The PDK used here is IHP SG13G2 with a modified .lib file: the timing, capacitance and power values were changed, while the .lef, .gds and wire RC files are unchanged. All results below are for the modified .lib, and differ from what the original PDK gives.

**config.mk**
```make
export PLATFORM = ihp-sg13g2
export DESIGN_NAME = playback_sequencer
export DESIGN_NICKNAME = d
export VERILOG_FILES = /design/src/rtl/playback_sequencer_pkg.sv /design/src/rtl/playback_sequencer_prescaler.sv /design/src/rtl/playback_sequencer.sv
export SDC_FILE = /design/constraint.sdc
export NUM_CORES = 1
export LEC_CHECK = 0
export ABC_CLOCK_PERIOD_IN_PS = 2600
export BUFFER_PORTS_ARGS = -buffer_cell sg13g2_buf_2
export CORE_MARGIN = 30
export CORE_UTILIZATION = 35
export DETAILED_ROUTE_END_ITERATION = 8
export LIB_FILES = /design/modified/sg13g2_stdcell_typ_1p20V_25C.lib
export SLEW_MARGIN = 5
export SYNTH_ARGS = -nofsm -noshare
export SYNTH_HDL_FRONTEND = slang
export SYNTH_SLANG_ARGS = --single-unit
export TNS_END_PERCENT = 50
```
**constraint.sdc**
```tcl
create_clock -name clk_i -period 2.6 [get_ports clk_i]
set_clock_uncertainty 0.15 [all_clocks]
set_input_delay 0.26 -clock clk_i [delete_from_list [all_inputs] [get_ports clk_i]]
set_output_delay 0.26 -clock clk_i [all_outputs]
set_load 0.03 [all_outputs]
```
**src/rtl/playback_sequencer_pkg.sv**
```systemverilog
// rtl/playback_sequencer_pkg.sv - shared encodings and defaults for the playback sequencer
package playback_sequencer_pkg;

  localparam int unsigned DATA_WIDTH_DEF = 8;
  localparam int unsigned DEPTH_BIT_DEF  = 8;

  // Song entry layout: {note[7:3], len[2:0]}, note 0 is a rest
  localparam int NOTE_MSB = 7;
  localparam int NOTE_LSB = 3;
  localparam int LEN_MSB  = 2;
  localparam int LEN_LSB  = 0;
  localparam int NOTE_W   = NOTE_MSB - NOTE_LSB + 1;

  typedef enum logic [1:0] {
    MODE_AUTOPLAY = 2'b00,
    MODE_LEARNING = 2'b01,
    MODE_GAME     = 2'b10,
    MODE_OTHER    = 2'b11
  } mode_e;

  typedef enum logic [2:0] {
    S_IDLE,
    S_RST_PTR,
    S_FETCH,
    S_WAIT_DATA,
    S_PLAY,
    S_HOLD,
    S_GAP,
    S_DONE
  } seq_state_e;

endpackage

```
**src/rtl/playback_sequencer_prescaler.sv**
```systemverilog
// rtl/playback_sequencer_prescaler.sv - beat tick divider with enable and synchronous clear
module beat_prescaler
  import playback_sequencer_pkg::*;
#(
  parameter int unsigned TICK_DIV = 12_500_000
) (
  input  logic clk_i,
  input  logic rst_i,
  input  logic en_i,
  input  logic clr_i,
  output logic tick_o
);

  localparam int unsigned CW = (TICK_DIV > 2) ? $clog2(TICK_DIV) : 1;
  localparam logic [CW-1:0] LAST = CW'(TICK_DIV - 1);

  logic [CW-1:0] cnt_q;
  logic [CW-1:0] cnt_d;

  assign tick_o = en_i && !clr_i && (cnt_q == LAST);

  always_comb begin
    cnt_d = cnt_q;
    if (clr_i) begin
      cnt_d = '0;
    end else if (en_i) begin
      cnt_d = tick_o ? '0 : cnt_q + CW'(1);
    end
  end

  always_ff @(posedge clk_i) begin
    if (rst_i) begin
      cnt_q <= '0;
    end else begin
      cnt_q <= cnt_d;
    end
  end

endmodule

```
**src/rtl/playback_sequencer.sv**
```systemverilog
// rtl/playback_sequencer.sv - fetches song entries and times each note in beat ticks
module playback_sequencer
  import playback_sequencer_pkg::*;
#(
  parameter int unsigned DATA_WIDTH = DATA_WIDTH_DEF,
  parameter int unsigned DEPTH_BIT  = DEPTH_BIT_DEF,
  parameter int unsigned TICK_DIV   = 12_500_000,
  parameter int unsigned GAP_TICKS  = 1,
  parameter int unsigned RD_TIMEOUT = 16
) (
  input  logic                  clk_i,
  input  logic                  rst_i,
  input  logic [1:0]            mode_i,
  input  logic                  start_i,
  input  logic                  pause_i,
  input  logic                  stop_i,
  input  logic                  key_hit_i,
  input  logic [NOTE_W-1:0]     key_note_i,
  input  logic [DATA_WIDTH-1:0] mem_data_i,
  input  logic                  mem_output_ready_i,
  input  logic [DEPTH_BIT-1:0]  mem_duration_i,
  output logic                  mem_read_en_o,
  output logic                  mem_read_rst_o,
  output logic [NOTE_W-1:0]     note_out_o,
  output logic                  note_valid_o,
  output logic [DEPTH_BIT-1:0]  note_index_o,
  output logic                  busy_o,
  output logic                  done_o,
  output logic                  err_o
);

  localparam int unsigned TW = (RD_TIMEOUT > 1) ? $clog2(RD_TIMEOUT) : 1;
  localparam int unsigned GW = (GAP_TICKS > 1) ? $clog2(GAP_TICKS) : 1;

  seq_state_e           state_q;
  logic [NOTE_W-1:0]    note_q;
  logic [3:0]           beats_q;
  logic [GW-1:0]        gap_q;
  logic [TW-1:0]        timer_q;
  logic [DEPTH_BIT-1:0] idx_q;
  logic                 err_q, done_q, rd_en_q, rd_rst_q, nv_q;

  mode_e                mode;
  logic                 tick, presc_en, presc_clr, abort, last_entry, gap_over;
  logic [DEPTH_BIT:0]   idx_inc;

  assign mode       = mode_e'(mode_i);
  assign abort      = (state_q != S_IDLE) && (stop_i || mode == MODE_OTHER);
  assign idx_inc    = {1'b0, idx_q} + (DEPTH_BIT + 1)'(1);
  assign last_entry = (idx_inc == {1'b0, mem_duration_i});
  assign gap_over   = (GAP_TICKS == 0) || (tick && gap_q == GW'(GAP_TICKS - 1));

  // Holding the prescaler clear through WAIT_DATA means every note starts on a fresh beat
  assign presc_en  = (state_q == S_PLAY || state_q == S_GAP) && !pause_i;
  assign presc_clr = (state_q == S_WAIT_DATA);

  beat_prescaler #(.TICK_DIV(TICK_DIV)) u_prescaler (
    .clk_i  (clk_i),
    .rst_i  (rst_i),
    .en_i   (presc_en),
    .clr_i  (presc_clr),
    .tick_o (tick)
  );

  always_ff @(posedge clk_i) begin
    if (rst_i) begin
      state_q  <= S_IDLE;
      note_q   <= '0;
      beats_q  <= '0;
      gap_q    <= '0;
      timer_q  <= '0;
      idx_q    <= '0;
      err_q    <= 1'b0;
      done_q   <= 1'b0;
      rd_en_q  <= 1'b0;
      rd_rst_q <= 1'b0;
      nv_q     <= 1'b0;
    end else begin
      rd_en_q  <= 1'b0;
      rd_rst_q <= 1'b0;
      done_q   <= 1'b0;
      if (abort) begin
        state_q  <= S_IDLE;
        rd_rst_q <= 1'b1;
        nv_q     <= 1'b0;
        note_q   <= '0;
      end else begin
        case (state_q)
          S_IDLE: begin
            if (start_i && mode != MODE_OTHER) begin
              err_q    <= 1'b0;
              idx_q    <= '0;
              rd_rst_q <= 1'b1;
              state_q  <= S_RST_PTR;
            end
          end
          S_RST_PTR: begin
            if (mem_duration_i == '0) begin
              done_q  <= 1'b1;
              state_q <= S_DONE;
            end else begin
              rd_en_q <= 1'b1;
              state_q <= S_FETCH;
            end
          end
          S_FETCH: begin
            timer_q <= '0;
            state_q <= S_WAIT_DATA;
          end
          S_WAIT_DATA: begin
            if (mem_output_ready_i) begin
              note_q  <= mem_data_i[NOTE_MSB:NOTE_LSB];
              beats_q <= {1'b0, mem_data_i[LEN_MSB:LEN_LSB]} + 4'd1;
              nv_q    <= (mem_data_i[NOTE_MSB:NOTE_LSB] != '0);
              state_q <= S_PLAY;
            end else if (timer_q == TW'(RD_TIMEOUT - 1)) begin
              err_q   <= 1'b1;
              done_q  <= 1'b1;
              state_q <= S_DONE;
            end else begin
              timer_q <= timer_q + TW'(1);
            end
          end
          S_PLAY: begin
            if (tick) begin
              if (beats_q == 4'd1) begin
                if (mode == MODE_LEARNING && note_q != '0) begin
                  state_q <= S_HOLD;
                end else begin
                  nv_q    <= 1'b0;
                  note_q  <= '0;
                  gap_q   <= '0;
                  state_q <= S_GAP;
                end
              end else begin
                beats_q <= beats_q - 4'd1;
              end
            end
          end
          S_HOLD: begin
            if (key_hit_i && key_note_i == note_q) begin
              nv_q    <= 1'b0;
              note_q  <= '0;
              gap_q   <= '0;
              state_q <= S_GAP;
            end
          end
          S_GAP: begin
            if (gap_over) begin
              if (last_entry) begin
                done_q  <= 1'b1;
                state_q <= S_DONE;
              end else begin
                idx_q   <= idx_inc[DEPTH_BIT-1:0];
                rd_en_q <= 1'b1;
                state_q <= S_FETCH;
              end
            end else if (tick) begin
              gap_q <= gap_q + GW'(1);
            end
          end
          S_DONE: begin
            state_q <= S_IDLE;
          end
          default: begin
            state_q <= S_IDLE;
          end
        endcase
      end
    end
  end

  assign mem_read_en_o  = rd_en_q;
  assign mem_read_rst_o = rd_rst_q;
  assign note_out_o     = note_q;
  assign note_valid_o   = nv_q && !pause_i;
  assign note_index_o   = idx_q;
  assign busy_o         = (state_q != S_IDLE);
  assign done_o         = done_q;
  assign err_o          = err_q;

endmodule
```
**ihp-sg13g2_excerpts/config.mk**
```make
# Excerpt of ihp-sg13g2/config.mk
# The design's config.mk overrides what is set with ?=.
export DONT_USE_CELLS += \
sg13g2_lgcp_1 \
sg13g2_sighold \
sg13g2_slgcp_1 \
sg13g2_dfrbp_2
export IO_PLACER_V ?= Metal2
export IO_PLACER_H ?= Metal3
export MIN_ROUTING_LAYER    ?= Metal2
export MAX_ROUTING_LAYER    ?= Metal5
```
**ihp-sg13g2_excerpts/tech.lef**
```lef
# Excerpt of ihp-sg13g2/lef/sg13g2_tech.lef
LAYER Metal1
  TYPE ROUTING ;
  DIRECTION HORIZONTAL ;
  PITCH 0.42 ;
  WIDTH 0.16 ;
END Metal1
LAYER Metal2
  TYPE ROUTING ;
  DIRECTION VERTICAL ;
  PITCH 0.48 ;
  WIDTH 0.20 ;
END Metal2
LAYER Metal3
  TYPE ROUTING ;
  DIRECTION HORIZONTAL ;
  PITCH 0.42 ;
  WIDTH 0.20 ;
END Metal3
LAYER Metal4
  TYPE ROUTING ;
  DIRECTION VERTICAL ;
  PITCH 0.48 ;
  WIDTH 0.20 ;
END Metal4
LAYER Metal5
  TYPE ROUTING ;
  DIRECTION HORIZONTAL ;
  PITCH 0.42 ;
  WIDTH 0.20 ;
END Metal5
# Excerpt of ihp-sg13g2/lef/sg13g2_stdcell.lef
SITE CoreSite
  CLASS CORE ;
  SIZE 0.48 BY 3.78 ;
END CoreSite
```
**ihp-sg13g2_excerpts/setRC.tcl**
```tcl
# Excerpt of ihp-sg13g2/setRC.tcl
# Resistance in kohm and capacitance in pF, per um of wire. Final timing uses extracted values instead.
set_layer_rc -layer Metal2 -resistance 2.53519E-03 -capacitance 1.69121E-04
set_layer_rc -layer Metal3 -resistance 1.54329E-03 -capacitance 1.82832E-04
set_layer_rc -layer Metal4 -resistance 6.31424E-04 -capacitance 1.66454E-04
set_layer_rc -layer Metal5 -resistance 6.84051E-04 -capacitance 8.57431E-05
set_wire_rc -signal -resistance 2.07259E-03 -capacitance 1.73072E-04
set_wire_rc -clock -resistance 2.48603E-03 -capacitance 1.44812E-04
```
**ihp-sg13g2_excerpts/modified/cells.lib**
```liberty
/* modified .lib (not the original values) */
/* An excerpt, not the whole library; the values are the modified ones that the flow read. It holds,
   for a selection of cell families, the type with the most total area after synthesis of run 1.
   Some cells of the worst setup path after synthesis of run 1 are included. Delay tables are given
   for some arcs of that path, cut to the rows and columns near its slews and loads. Of an arc's
   conditions, only those that set its delay on the path are kept. Further tables are examples, with
   their first few index points only. Other cells, attributes and tables are omitted. */
/* /design/modified/sg13g2_stdcell_typ_1p20V_25C.lib (modified) */
library (sg13g2_stdcell_typ_1p20V_25C) {
  delay_model : table_lookup;
  capacitive_load_unit (1,pf);
  leakage_power_unit : "1pW";
  time_unit : "1ns";
  voltage_unit : "1V";
  input_threshold_pct_fall : 50;
  input_threshold_pct_rise : 50;
  nom_voltage : 1.2;
  output_threshold_pct_fall : 50;
  output_threshold_pct_rise : 50;
  slew_lower_threshold_pct_fall : 20;
  slew_lower_threshold_pct_rise : 20;
  slew_upper_threshold_pct_fall : 80;
  slew_upper_threshold_pct_rise : 80;
  power_lut_template (POWER_7x7ds1) {
    variable_1 : input_transition_time;
    variable_2 : total_output_net_capacitance;
  }
  lu_table_template (TIMING_DELAY_7x7ds1) {
    variable_1 : input_net_transition;
    variable_2 : total_output_net_capacitance;
  }
  power_lut_template (passive_POWER_7x1ds1) {
    variable_1 : input_transition_time;
  }
  cell (sg13g2_a21oi_1) {
    area : 9.072;
    cell_leakage_power : 240.402;
    pin (Y) {
      direction : "output";
      function : "!((A1*A2)+B1)";
      max_capacitance : 0.3;
      timing () {
        related_pin : "A1";
        timing_sense : negative_unate;
        timing_type : combinational;
        cell_rise (TIMING_DELAY_7x7ds1) {
          index_1 ("0.0186, 0.0966, 0.174");
          index_2 ("0.001, 0.0234");
          values ( \
            "0.0356518, 0.135814", \
            "0.0552123, 0.160483", \
            "0.0659198, 0.181224" \
          );
        }
      }
      internal_power () {
        related_pin : "B1";
        rise_power (POWER_7x7ds1) {
          index_1 ("0.0186, 0.0966, 0.174");
          index_2 ("0.001, 0.0234, 0.039");
          values ( \
            "0.00130082, 0.00156036, 0.00153642", \
            "0.00126634, 0.00141601, 0.00144387", \
            "0.00135567, 0.0013716, 0.00140612" \
          );
        }
      }
    }
    pin (A1) {
      direction : "input";
      capacitance : 0.00274267;
    }
    pin (A2) {
      direction : "input";
      capacitance : 0.00277504;
    }
    pin (B1) {
      direction : "input";
      capacitance : 0.00261924;
    }
  }
  cell (sg13g2_and3_1) {
    area : 12.7008;
    cell_leakage_power : 183.328;
    pin (X) {
      direction : "output";
      function : "(A*B*C)";
      max_capacitance : 0.3;
      timing () {
        related_pin : "B";
        timing_sense : positive_unate;
        timing_type : combinational;
        cell_rise (TIMING_DELAY_7x7ds1) {
          index_1 ("0.0186, 0.0966, 0.174, 0.3294");
          index_2 ("0.001, 0.0234, 0.039");
          values ( \
            "0.0931585, 0.164098, 0.205556", \
            "0.121994, 0.193611, 0.235104", \
            "0.143403, 0.216584, 0.258171", \
            "0.175335, 0.251442, 0.292935" \
          );
        }
      }
    }
    pin (A) {
      direction : "input";
      capacitance : 0.00215536;
    }
    pin (B) {
      direction : "input";
      capacitance : 0.00213725;
    }
    pin (C) {
      direction : "input";
      capacitance : 0.00214411;
    }
  }
  cell (sg13g2_buf_1) {
    area : 7.2576;
    cell_leakage_power : 135.69;
    pin (X) {
      direction : "output";
      function : "A";
      max_capacitance : 0.3;
    }
    pin (A) {
      direction : "input";
      capacitance : 0.00165227;
    }
  }
  cell (sg13g2_buf_8) {
    area : 23.5872;
    pin (X) {
      direction : "output";
      function : "A";
      max_capacitance : 2.4;
      timing () {
        related_pin : "A";
        timing_sense : positive_unate;
        timing_type : combinational;
        cell_rise (TIMING_DELAY_7x7ds1) {
          index_1 ("0.0186, 0.0966");
          index_2 ("0.001, 0.1872, 0.312");
          values ( \
            "0.0514008, 0.118414, 0.158772", \
            "0.0861842, 0.154279, 0.1945" \
          );
        }
      }
    }
    pin (A) {
      direction : "input";
      capacitance : 0.00625302;
    }
  }
  cell (sg13g2_dfrbpq_1) {
    area : 48.9888;
    cell_leakage_power : 775.984;
    pin (Q) {
      direction : "output";
      function : "IQ";
      max_capacitance : 0.3;
      timing () {
        related_pin : "CLK";
        timing_sense : non_unate;
        timing_type : rising_edge;
        cell_rise (TIMING_DELAY_7x7ds1) {
          index_1 ("0.0186, 0.0966, 0.174");
          index_2 ("0.039, 0.0648, 0.108");
          values ( \
            "0.259575, 0.330007, 0.447158", \
            "0.297071, 0.367153, 0.484382", \
            "0.322098, 0.392169, 0.509361" \
          );
        }
      }
    }
    pin (CLK) {
      direction : "input";
      capacitance : 0.00218805;
      internal_power () {
        rise_power (passive_POWER_7x1ds1) {
          index_1 ("0.0186, 0.0966");
          values ( \
            "0.00883744, 0.0085284" \
          );
        }
      }
    }
    pin (D) {
      direction : "input";
      capacitance : 0.0011215;
    }
    pin (RESET_B) {
      direction : "input";
      capacitance : 0.00401846;
    }
    ff (IQ,IQN) {
      clear : "RESET_B'";
      clocked_on : "CLK";
      next_state : "D";
    }
  }
  cell (sg13g2_inv_1) {
    area : 5.4432;
    cell_leakage_power : 103.325;
    pin (Y) {
      direction : "output";
      function : "!(A)";
      max_capacitance : 0.3;
      timing () {
        related_pin : "A";
        timing_sense : negative_unate;
        timing_type : combinational;
        cell_rise (TIMING_DELAY_7x7ds1) {
          index_1 ("0.0186, 0.0966");
          index_2 ("0.001, 0.0234");
          values ( \
            "0.0230325, 0.0950845", \
            "0.0446134, 0.142664" \
          );
        }
      }
    }
    pin (A) {
      direction : "input";
      capacitance : 0.00286745;
    }
  }
  cell (sg13g2_mux2_1) {
    area : 18.144;
    cell_leakage_power : 502.532;
    pin (X) {
      direction : "output";
      function : "(!S*A0)+(S*A1)";
      max_capacitance : 0.3;
      timing () {
        related_pin : "S";
        timing_sense : positive_unate;
        timing_type : combinational;
        when : "(!A0 * A1)";
        cell_fall (TIMING_DELAY_7x7ds1) {
          index_1 ("0.0186, 0.0966, 0.174");
          index_2 ("0.001, 0.0234");
          values ( \
            "0.0919963, 0.147988", \
            "0.117912, 0.174097", \
            "0.136585, 0.193913" \
          );
        }
      }
    }
    pin (A0) {
      direction : "input";
      capacitance : 0.00225225;
    }
    pin (A1) {
      direction : "input";
      capacitance : 0.00233653;
    }
    pin (S) {
      direction : "input";
      capacitance : 0.00409075;
    }
  }
  cell (sg13g2_nand3_1) {
    area : 9.072;
    cell_leakage_power : 112.468;
    pin (Y) {
      direction : "output";
      function : "!(A*B*C)";
      max_capacitance : 0.3;
    }
    pin (A) {
      direction : "input";
      capacitance : 0.00207343;
    }
    pin (B) {
      direction : "input";
      capacitance : 0.00216683;
    }
    pin (C) {
      direction : "input";
      capacitance : 0.002145;
    }
  }
  cell (sg13g2_nand4_1) {
    area : 10.8864;
    pin (Y) {
      direction : "output";
      function : "!(A*B*C*D)";
      max_capacitance : 0.3;
      timing () {
        related_pin : "C";
        timing_sense : negative_unate;
        timing_type : combinational;
        cell_fall (TIMING_DELAY_7x7ds1) {
          index_1 ("0.0186, 0.0966");
          index_2 ("0.001, 0.0234");
          values ( \
            "0.0783978, 0.254543", \
            "0.103792, 0.284231" \
          );
        }
      }
    }
    pin (A) {
      direction : "input";
      capacitance : 0.00206714;
    }
    pin (B) {
      direction : "input";
      capacitance : 0.00216744;
    }
    pin (C) {
      direction : "input";
      capacitance : 0.00218093;
    }
    pin (D) {
      direction : "input";
      capacitance : 0.00215952;
    }
  }
  cell (sg13g2_nor2_1) {
    area : 7.2576;
    cell_leakage_power : 135.995;
    pin (Y) {
      direction : "output";
      function : "!(A+B)";
      max_capacitance : 0.3;
      internal_power () {
        related_pin : "B";
        rise_power (POWER_7x7ds1) {
          index_1 ("0.0186, 0.0966, 0.174");
          index_2 ("0.001, 0.0234");
          values ( \
            "0.00197527, 0.00234472", \
            "0.0019015, 0.00212074", \
            "0.00203776, 0.00210118" \
          );
        }
      }
    }
    pin (A) {
      direction : "input";
      capacitance : 0.00285824;
    }
    pin (B) {
      direction : "input";
      capacitance : 0.00274392;
    }
  }
  cell (sg13g2_nor4_2) {
    area : 21.7728;
    pin (Y) {
      direction : "output";
      function : "!(A+B+C+D)";
      max_capacitance : 0.6;
      timing () {
        related_pin : "D";
        timing_sense : negative_unate;
        timing_type : combinational;
        cell_rise (TIMING_DELAY_7x7ds1) {
          index_1 ("0.0186, 0.0966");
          index_2 ("0.001, 0.0468");
          values ( \
            "0.0709831, 0.387502", \
            "0.0986524, 0.416705" \
          );
        }
      }
    }
    pin (A) {
      direction : "input";
      capacitance : 0.00541335;
    }
    pin (B) {
      direction : "input";
      capacitance : 0.00537413;
    }
    pin (C) {
      direction : "input";
      capacitance : 0.00533174;
    }
    pin (D) {
      direction : "input";
      capacitance : 0.00520193;
    }
  }
  cell (sg13g2_o21ai_1) {
    area : 9.072;
    cell_leakage_power : 141.837;
    pin (Y) {
      direction : "output";
      function : "!((A1+A2)*B1)";
      max_capacitance : 0.3;
      timing () {
        related_pin : "A1";
        timing_sense : negative_unate;
        timing_type : combinational;
        cell_fall (TIMING_DELAY_7x7ds1) {
          index_1 ("0.0186, 0.0966");
          index_2 ("0.001, 0.0234");
          values ( \
            "0.0574649, 0.175316", \
            "0.0907831, 0.218928" \
          );
        }
      }
    }
    pin (A1) {
      direction : "input";
      capacitance : 0.00313554;
    }
    pin (A2) {
      direction : "input";
      capacitance : 0.00310676;
    }
    pin (B1) {
      direction : "input";
      capacitance : 0.00298496;
    }
  }
  cell (sg13g2_or2_1) {
    area : 9.072;
    cell_leakage_power : 247.024;
    pin (X) {
      direction : "output";
      function : "(A+B)";
      max_capacitance : 0.3;
      timing () {
        related_pin : "A";
        timing_sense : positive_unate;
        timing_type : combinational;
        cell_rise (TIMING_DELAY_7x7ds1) {
          index_1 ("0.0186, 0.0966");
          index_2 ("0.001, 0.0234, 0.039");
          values ( \
            "0.0552394, 0.119894, 0.162459", \
            "0.0916598, 0.156827, 0.199444" \
          );
        }
      }
    }
    pin (A) {
      direction : "input";
      capacitance : 0.00182687;
    }
    pin (B) {
      direction : "input";
      capacitance : 0.00169987;
    }
  }
  cell (sg13g2_tiehi) {
    area : 7.2576;
    cell_leakage_power : 74.3246;
    pin (L_HI) {
      direction : "output";
      function : "1";
    }
  }
  cell (sg13g2_xnor2_1) {
    area : 14.5152;
    cell_leakage_power : 278.517;
    pin (Y) {
      direction : "output";
      function : "!(A^B)";
      max_capacitance : 0.3;
      timing () {
        related_pin : "A";
        timing_sense : non_unate;
        timing_type : combinational;
        cell_rise (TIMING_DELAY_7x7ds1) {
          index_1 ("0.0186, 0.0966");
          index_2 ("0.001, 0.0234, 0.039");
          values ( \
            "0.0522203, 0.178958, 0.265293", \
            "0.0786603, 0.20984, 0.296524" \
          );
        }
      }
    }
    pin (A) {
      direction : "input";
      capacitance : 0.0047223;
    }
    pin (B) {
      direction : "input";
      capacitance : 0.00427418;
    }
  }
}
```
# results with the modified .lib
# --- After elaboration in Yosys (flattened, before gate mapping) ---
# Index checks and enable logic that the tools add are counted.
classes:
  addsub: 6
  eq_ne: 30
  n_mux: 55
  bitwise: 2
  reduce_logical: 33
op_table:
  columns: ["operator", "n"]
  rows:
  - ["inequality test 2 bit (second input constant)", 14]
  - ["2-to-1 mux 3 bit", 9]
  - ["2-to-1 mux 5 bit", 5]
  - ["adder 24 x 1 -> 24 bit (second input constant)", 1]
  - ["equality test 24 bit (second input constant)", 1]
  - ["2-to-1 mux 24 bit", 1]
  - ["2-to-1 mux 8 bit", 3]
  - ["one-hot mux 3 bit (8 select lines)", 1]
  - ["2-to-1 mux 1 bit", 21]
  - ["2-to-1 mux 4 bit", 5]
  - ["one-hot mux 4 bit (2 select lines)", 2]
  - ["one-hot mux 8 bit (2 select lines)", 1]
  - ["one-hot mux 5 bit (3 select lines)", 1]
  - ["AND reduction 5 bit", 3]
  - ["equality test 3 bit (second input constant)", 4]
  - ["AND reduction 6 bit", 2]
  - ["nonzero test 5 bit", 2]
  - ["adder 8 x 1 -> 9 bit (second input constant)", 1]
  - ["equality test 9 x 8 -> 1 bit", 1]
  - ["logical AND 1 bit", 9]
  - ["one-hot mux 1 bit (3 select lines)", 3]
  - ["nonzero test 3 bit", 3]
  - ["logical NOT 8 bit", 1]
  - ["AND reduction 8 bit", 1]
  - ["22 further kinds", 31]
word_totals:
  reg_bits: 54
  inputBits: 30
  output_inout_bits: 19
  elab_cells: 138

# --- Longest topological paths before layout ---
# Gate-level depths: netlist of run 1.
logic_depth:
  word_depth: 8
  depth_mapped: 11
  ltp_nobuf: 7

# --- Modules after synthesis ---
# Synthesis of run 1 repeated with hierarchy kept, for this count alone.
unflattened:
  cells_unflattened: 444
  hier_area_um2: 6591.6
by_module_without_submodules:
  columns: ["mod", "instances", "cells_per_inst", "area_per_inst_um2", "seq_area_each_um2"]
  rows:
  - ["playback_sequencer", 1, 295, 4080.5, 1469.7]
  - ["beat_prescaler", 1, 149, 2511.1, 1175.7]

# --- Least setup slack after synthesis of run 1 ---
# Ideal clock, no wire load.
synth_timing:
  path_type: "register -> register"
  from: "register idx_q[1] (netlist: note_index_o[1])"
  to: "register idx_q[2] (netlist: note_index_o[2])"
  arrival_ns: 1.457
  t_required_ns: 2.331
  path_slack_ns: 0.874
  stages_incl_launch_ff: 11
  n_path_buf: 3
  synth_period_minus_slack_ns: 1.726
  path_cell_list: "dfrbpq_1 > buf_16 > and3_1 > buf_8 > nand4_1 > mux2_1 > nor4_2 > and3_1 > buf_8 > o21ai_1 > a21oi_1"
synth_between:
  elab_chain_len: 4
synth_rtl:
  columns: ["element", "line", "rtl"]
  rows:
  - ["start: declaration", "playback_sequencer.sv:40", "logic [DEPTH_BIT-1:0] idx_q;"]
  - ["start signal: assignment", "playback_sequencer.sv:154", "idx_q <= idx_inc[DEPTH_BIT-1:0];"]
  - ["adder 8 x 1 -> 9 bit (*)", "playback_sequencer.sv:49", "assign idx_inc = {1'b0, idx_q} + (DEPTH_BIT + 1)'(1);"]
  - ["equality test 9 x 8 -> 1 bit or 2-to-1 mux 8 bit (tied branches)", "playback_sequencer.sv:50, playback_sequencer.sv:150", null]
  - ["inequality test 2 bit (no source line) or 2-to-1 mux 8 bit (tied branches)", null, null]
  - ["AND reduction 5 bit (no source line) or one-hot mux 8 bit (2 select lines) (tied branches)", null, null]
# Mark *: on every way between the ends. The rest lies on a longest branch, timed or not. The select of a mux whose other input is x is not followed.
# A chain may end at the register's enable or synchronous reset.

# --- Worst setup path after layout of run 1 ---
layout_timing:
  from: "register u_prescaler.cnt_q[1]"
  to: "register beats_q[1]"
layout_between:
  elab_chain_len: 4
layout_rtl:
  columns: ["element", "line", "rtl"]
  rows:
  - ["start: declaration", "playback_sequencer_prescaler.sv:17", "logic [CW-1:0] cnt_q;"]
  - ["start signal: assignment", "playback_sequencer_prescaler.sv:35", "cnt_q <= cnt_d;"]
  - ["equality test 24 bit", "playback_sequencer_prescaler.sv:20", "assign tick_o = en_i && !clr_i && (cnt_q == LAST);"]
  - ["logical AND 1 bit", "playback_sequencer_prescaler.sv:20", null]
  - ["inequality test 2 bit (no source line)", null, null]
  - ["AND reduction 5 bit (no source line)", null, null]
  - ["end signal: assignment", "playback_sequencer.sv:113", "beats_q <= {1'b0, mem_data_i[LEN_MSB:LEN_LSB]} + 4'd1;"]
  - ["end signal: assignment", "playback_sequencer.sv:136", "beats_q <= beats_q - 4'd1;"]
  - ["end: declaration", "playback_sequencer.sv:37", "logic [3:0] beats_q;"]
# No other way between the ends.

# --- Cells and area after synthesis of run 1, for the excerpt's cell types ---
synth_cell_usage:
  columns: ["cell_type", "n", "area_um2"]
  rows:
  - ["dfrbpq_1", 54, 2645.4]
  - ["nor2_1", 57, 413.7]
  - ["a21oi_1", 34, 308.4]
  - ["o21ai_1", 30, 272.2]
  - ["xnor2_1", 18, 261.3]
  - ["nand3_1", 27, 244.9]
  - ["buf_1", 31, 225.0]
  - ["nand4_1", 16, 174.2]
  - ["and3_1", 11, 139.7]
  - ["inv_1", 23, 125.2]
  - ["buf_8", 4, 94.3]
  - ["nor4_2", 3, 65.3]
  - ["mux2_1", 3, 54.4]
  - ["or2_1", 4, 36.3]
  - ["tiehi", 1, 7.3]
  - ["other types (21)", 147, 1576.3]
  - ["all cells", 463, 6644.0]

# --- Cell delays on the worst setup path before layout of run 1 ---
# Ideal clock, no wire load.
synth_path_start:
  path_type: "register -> register"
  launch_clk_at_ns: 0.0000
synth_arcs:
  columns: ["cell_type", "pins", "edges", "in_slew_ns", "fanout", "output_load_pF", "cell_delay_ns", "out_arrival_ns"]
  rows:
  - ["dfrbpq_1", "CLK -> Q", "rise -> rise", 0.0000, 2, 0.0427, 0.2606, 0.2606]
  - ["buf_16", "A -> X", "rise -> rise", 0.1766, 8, 0.0213, 0.1130, 0.3736]
  - ["and3_1", "B -> X", "rise -> rise", 0.0250, 1, 0.0064, 0.1125, 0.4861]
  - ["buf_8", "A -> X", "rise -> rise", 0.0458, 7, 0.0191, 0.0701, 0.5562]
  - ["nand4_1", "C -> Y", "rise -> fall", 0.0224, 3, 0.0096, 0.1474, 0.7035]
  - ["mux2_1", "S -> X", "fall -> fall", 0.1533, 1, 0.0050, 0.1418, 0.8454]
  - ["nor4_2", "D -> Y", "fall -> rise", 0.0353, 10, 0.0252, 0.2444, 1.0898]
  - ["and3_1", "B -> X", "rise -> rise", 0.3074, 1, 0.0064, 0.1889, 1.2787]
  - ["buf_8", "A -> X", "rise -> rise", 0.0480, 4, 0.0120, 0.0685, 1.3472]
  - ["o21ai_1", "A1 -> Y", "rise -> fall", 0.0194, 1, 0.0028, 0.0671, 1.4143]
  - ["a21oi_1", "A1 -> Y", "fall -> rise", 0.0457, 1, 0.0011, 0.0430, 1.4573]
synth_capture:
  arrival_ns: 1.4573
  t_required_ns: 2.3312
  path_slack_ns: 0.8740

# results with the modified .lib
==> results.md, run 1 <==
- Syn-to-layout area delta: 9.34%
- Overall power: 1460 µW
- I/O Buffers: 48
- Synthesized flop and latch total: 54
- Fmax: 0.514 GHz
- DRT Pass-1 Iters: 4
- Max-fanout violation count: 0
- Max cap viols: 0
- Initial antenna violation count: 0
- Worst slew pin tran: 0.374 ns
- Clk root buf: buf_4
- Endpoint, Worst Hold: note_out_o[2]
- Post-synth top area share: 0.398
- Count of filler cells inserted in the layout: 1205
- Flop-to-flop setup slack: 0.65 ns
- CTS tree: built
- Hold depth: 3
- N_diodes: 0
- Top Ports: 49
- Setup TNS: 0 ns
- Post-layout util: 0.389
- HP Start: mem_data_i[5]
- Sequential element share of the synthesized area: 0.398
- Slew margin rel.: 0.851
- Critical-path maximum fanout: 8
- Startpoint types: flop
- Crit-path max cell delay: 0.39 ns
- Final hold violation count: 0
- Pins over their slew limit: 0
- Drt drc: 0
- Reg2reg end: beats_q[1]
- H-tree levels: 3
- Clock sink count: 54
- Routability cong.: 0.547
- Unrepaired setup endpoints after global routing: no
- Die Y: 198 µm
- Fin worst setup slack: 0.653 ns
- Hold buffer count at cts: 0
- Vias/cell: 5.98
- Setup Fix Bufs, Post-CTS: 0
- Initial Util: 0.356
- Post-route ant nets: 0
- DP Wirelength: 10.6 mm
- Average wire per standard cell: 23.9 µm
- R2r worst-path depth: 7
- Tot GR Track Use: 0.0450
- DP Worst Slack: 0.670 ns
- Static Leak: 0.951 µW
- Period utilisation layout: 0.749
- Die width: 198 µm
- Tapcell count: 0
- Post-CTS sizing: 0
- Most common cell on crit path: nand4_1
- WP data required: 2.53 ns
- Synth area leader: dfrbpq_1
- Routed Metal3 length: 6.40 mm
- CP Class: reg -> reg
- DRT Metal2 WL: 6.40 mm
- CP Capture Type: flop
- HP Class: in -> reg
- Clock buffer depth: 2
- Final wirelength: 13.1 mm
- Largest cells by area after synthesis: dfrbpq_1 (40%), nor2_1 (6.2%), a21oi_1 (4.6%), o21ai_1 (4.1%), xnor2_1 (3.9%)
- Core Box Area: 0.0187 mm²
- Iter 0 DRT Violations: 177
- Critical-path top delay cell: a221oi_1
- Later-pin clock latency in the skew report: 0.21 ns
- Vias in the first global route: 3287
- GR Overflow Total: 0
- Share of layout cells above drive strength 1: 0.119
- Synthesized area: 0.00664 mm²
- Power density cells: 202 mW/mm²
- Synth Area per Inst: 14.4 µm²
- Die ar.: 0.0391 mm²
- Layout Nets: 578
- Synth cell types: 36
- CTS clk-pin slew, worst paths: 0.05 ns
- Synth warn: 1
- Worst vdd ir: 1.87 mV
- Placement row count: 36
- Setup violations, final: 0
- Crit Reg-Reg Startpoint: u_prescaler.cnt_q[1]
- Crit path cell chain: nand4_1, nor4_2, nand4_1, a221oi_1, o21ai_1, a22oi_1, nor2_1
- Largest net degree at the start of global routing: 9
- Status: finished clean
- CTS buffer count: 9
- CP arrival: 1.88 ns
- Vias after detailed routing: 3277
- Min Tclk post-route: 1.95 ns
- Post-synthesis cell count: 463
- Metal4 WL: 301 µm
- First-pass GRT wire length: 20.5 mm
[layout make-up]
| class | count | area [µm²] | area share |
|---|---|---|---|
| multi-input cells | 340 | 3390 | 0.466 |
| inverters | 23 | 125 | 0.0172 |
| repair buffers | 66 | 566 | 0.0779 |
| clock buffers | 11 | 149 | 0.0205 |
| flip-flops and latches | 54 | 2650 | 0.364 |
| tie cells | 54 | 392 | 0.0539 |
[logic make-up after synthesis]
| family | share of synthesized area |
|---|---|
| muxes | 0.00819 |
| AOI/OAI and AO/OA | 0.124 |
| xor gates and xnor gates | 0.0699 |
| DFF | 0.398 |
| other | 0.00109 |
| and+or+nand+nor | 0.308 |
| buffers and inverters | 0.0909 |
[per-stage QoR]
step,cell area (µm²),cells,hold WS [ns]
final,7260,548,0.0681
after detailed placement,7120,537,0.121
after floorplan,7030,516,0.106
after global placement,7120,537,0.116
after CTS,7260,548,0.0553
after global routing,7260,548,0.0481
[sequential cells by signal, indices dropped and copies added (netlist names)]
name and flops:
beats_q 4, done_o 1, err_o 1, gap_q 1
mem_read_en_o 1, mem_read_rst_o 1, note_index_o 8, note_out_o 5
nv_q 1, state_q 3, timer_q 4, u_prescaler.cnt_q 24
[cells in the final DEF (no fill, tap or decap), types with 9 or more instances in the layout]
master | netlist | final
o21ai_1 | 30 | 30
nand2_1 | 33 | 33
buf_2 | 3 | 50
nand4_1 | 16 | 16
a21oi_1 | 34 | 34
inv_1 | 23 | 23
nor4_1 | 12 | 12
xnor2_1 | 18 | 18
nor3_1 | 20 | 20
a22oi_1 | 10 | 10
buf_1 | 31 | 18
nor2_1 | 57 | 57
dfrbpq_1 | 54 | 54
and3_1 | 11 | 11
buf_4 | 5 | 9
nand3_1 | 27 | 27
tiehi | 1 | 54
nand2b_1 | 9 | 9
xor2_1 | 14 | 14
[critical path, delay by kind of cell, from the launching register on]
family | cells | cell delay [ns]
flip-flops | 1 | 0.21
AND/OR/NAND/NOR | 4 | 0.87
AO/OA/AOI/OAI | 3 | 0.60
[layer usage]
| layer | GRT usage | part of all wire | vias to the layer above |
|---|---|---|---|
| Metal4 | 0 | 0.023 | 0 |
| Metal1 | - | - | 1745 |
| Metal2 | 0.104 | 0.49 | 1468 |
| Metal5 | 0 | 0 | - |
| Metal3 | 0.0785 | 0.49 | 64 |
[report_power, final]
group          switching (µW)  internal (µW)
combinational             203           72.5
clock                     159           83.9
sequential               12.1            933
[worst max path at each step]
stage	startpoint	end	slack (ns)	cells after the start
6_report	u_prescaler.cnt_q[1]	beats_q[1]	0.65	7
5_1_grt	u_prescaler.cnt_q[1]	beats_q[2]	0.45	7
4_1_cts	u_prescaler.cnt_q[1]	beats_q[1]	0.66	7
3_5_place_dp	u_prescaler.cnt_q[1]	beats_q[2]	0.67	7
3_3_place_gp	u_prescaler.cnt_q[1]	beats_q[1]	0.76	7
2_1_floorplan	note_index_o[1]	note_index_o[2]	0.87	10
[cells in the mapped netlist (all sizes together)]
cell type     n
xnor2        18
nand2b        9
nand2        33
a21oi        35
xor2         14
nor4         15
and4          7
a221oi        2
tiehi         1
buf          44
dfrbpq       54
a21o          7
dlygate4sd2   1
inv          23
and2          6
or4           2
nand3b        4
nand4        16
or3           1
o21ai        30
a22oi        10
and3         11
nand3        27
or2           4
nor2b         7
nor3         21
mux2          3
nor2         58
Note: power is estimated with default switching activity, not from simulation.
==> inputs of run 2 (changes only) <==
- ABC_CLOCK_PERIOD_IN_PS: 2600 -> 1600
- clock period: 2.6 -> 1.6 ns (I/O delays scaled with it)
# results with the modified .lib
==> results.md, run 2 (synthesized netlist as in run 1, its figures left out) <==
- Startpoint types: flop
- Hold depth: 4
- R2r worst-path depth: 9
- Commonest non-fill, non-tap cells in the layout: buf_2 (59), nor2_1 (56), buf_1 (56), tiehi (54), dfrbpq_1 (50)
- Flop-to-flop setup slack: 0.08 ns
- HP Class: in -> reg
- Biggest register: u_prescaler.cnt_q
- First-pass GRT wire length: 21.4 mm
- Placement row count: 36
- Top delay family on crit path: simple AND/OR/NAND/NOR gates
- WP data required: 1.53 ns
- Worst slew pin tran: 0.289 ns
- Crit path cell chain: nand4_1, nor4_2, buf_1, nand4_1, a221oi_1, buf_4, o21ai_1, a22oi_1, nor2_1
- N_diodes: 0
- Unrepaired setup endpoints after global routing: yes
- Top Ports: 49
- Static Leak: 0.913 µW
- Switching Share: 0.256
- Fin worst setup slack: 0.0794 ns
- Core Box Area: 0.0187 mm²
- Share of layout cells above drive strength 1: 0.146
- Initial Util: 0.356
- Crit Reg-Reg Startpoint: u_prescaler.cnt_q[4]
- Slew margin rel.: 0.885
- Period utilisation layout: 0.950
- Later-pin clock latency in the skew report: 0.20 ns
- Clk root buf: buf_4
- Setup violations, final: 0
- CP Capture Type: flop
- Status: finished clean
- CP arrival: 1.46 ns
- CP Class: reg -> reg
- Buf/Inv on CP: 2
- Most common cell after layout, fill and taps aside: buf_2
- DP Wirelength: 10.8 mm
- Tapcell count: 0
- Vias after detailed routing: 3422
- Critical-path maximum fanout: 8
- Power density cells: 312 mW/mm²
- Iter 0 DRT Violations: 169
- Final hold violation count: 0
- Post-route ant nets: 0
- Clock Power Share: 0.173
- DP Worst Slack: 0.0450 ns
- H-tree levels: 3
- P_sw: 621 µW
- Max FFs per register: 24
- Share of total power in combinational logic: 0.194
- Min Tclk post-route: 1.52 ns
- Vias/cell: 5.68
- CTS clk-pin slew, worst paths: 0.04 ns
- Clock buffer depth: 2
- Final wirelength: 13.4 mm
- Die ar.: 0.0391 mm²
- CTS buffer count: 9
- Syn-to-layout area delta: 17.3%
- Average wire per standard cell: 22.3 µm
- Die Y: 198 µm
- Initial antenna violation count: 0
- Share of power burned in registers: 0.633
- Crit-path max cell delay: 0.22 ns
- GR Overflow Total: 0
- Max-fanout violation count: 0
- HP Start: mem_output_ready_i
- I/O Buffers: 48
- Drt drc: 0
- Setup TNS: 0 ns
- Tot GR Track Use: 0.0465
- Worst vdd ir: 5.67 mV
- Routability cong.: 0.550
- Pins over their slew limit: 0
- Die width: 198 µm
- DRT Pass-1 Iters: 4
- Power Internal: 1810 µW
- Layout Nets: 627
- Max cap viols: 0
- CTS tree: built
- Most common cell on crit path: nand4_1
- Vias in the first global route: 3534
- Clock sink count: 54
- Fmax: 0.658 GHz
- Reg2reg end: beats_q[3]
- Largest net degree at the start of global routing: 9
- Endpoint, Worst Hold: timer_q[3]
- Critical-path top delay cell: nor4_2
run 2: per-layer routing:
layer	track usage	wire length, µm
Metal2	0.107	6600
Metal5	0	0
Metal3	0.0815	6500
Metal4	0	327
run 2: stage by stage:
step | utilization | std cells | power, µW | instance area, µm² | hold slack (ns)
4_1_cts | 0.411 | 594 | 2440 | 7670 | 0.0467
6_report | 0.417 | 602 | 2430 | 7790 | 0.0628
2_1_floorplan | - | 516 | 1860 | 7040 | 0.106
3_3_place_gp | 0.396 | 572 | 2000 | 7390 | 0.118
5_1_grt | 0.417 | 602 | 2570 | 7790 | 0.0483
3_5_place_dp | 0.396 | 572 | 2010 | 7390 | 0.123
run 2: final cells by class:
type                       count  area, µm²
clock buffer                  16        185
fill                        1209      10900
timing repair buffer         115       1000
tie                           54        392
sequential                    54       2650
inverter                      23        125
multi-input combinational    340       3440
run 2: worst max-delay path by stage:
stage	from	end	slack (ns)	cells past startpoint
final	u_prescaler.cnt_q[4]	beats_q[3]	0.08	9
after global routing	u_prescaler.cnt_q[4]	note_index_o[7]	-0.02	9
after CTS	note_index_o[0]	note_index_o[5]	0.03	8
after detailed placement	note_index_o[0]	note_index_o[5]	0.05	8
after global placement	note_index_o[0]	state_q[0]	0.03	8
after floorplan	note_index_o[1]	note_index_o[2]	-0.07	10
run 2: tightest hold or removal path: stages:
cell and delay (ns):
buf_2 0.08, nor2_1 0.06, a21oi_1 0.05, nor3_1 0.03
run 2: power by group through the flow:
stage,Combinational [µW],Clock (µW),Sequential (µW)
3_3_place_gp,440,0,1560
4_1_cts,457,452,1540
6_report,471,420,1540
3_5_place_dp,450,0,1560
2_1_floorplan,294,0,1570
5_1_grt,532,497,1540
run 2: repair_timing:
| item | in CTS | in global routing |
|---|---|---|
| hold buffers | 6 | 0 |
| setup endpoints to repair | 0 | 24 |
| setup buffers | 0 | 8 |
| resized for setup | 0 | 16 |
| hold endpoints to repair | 7 | 0 |
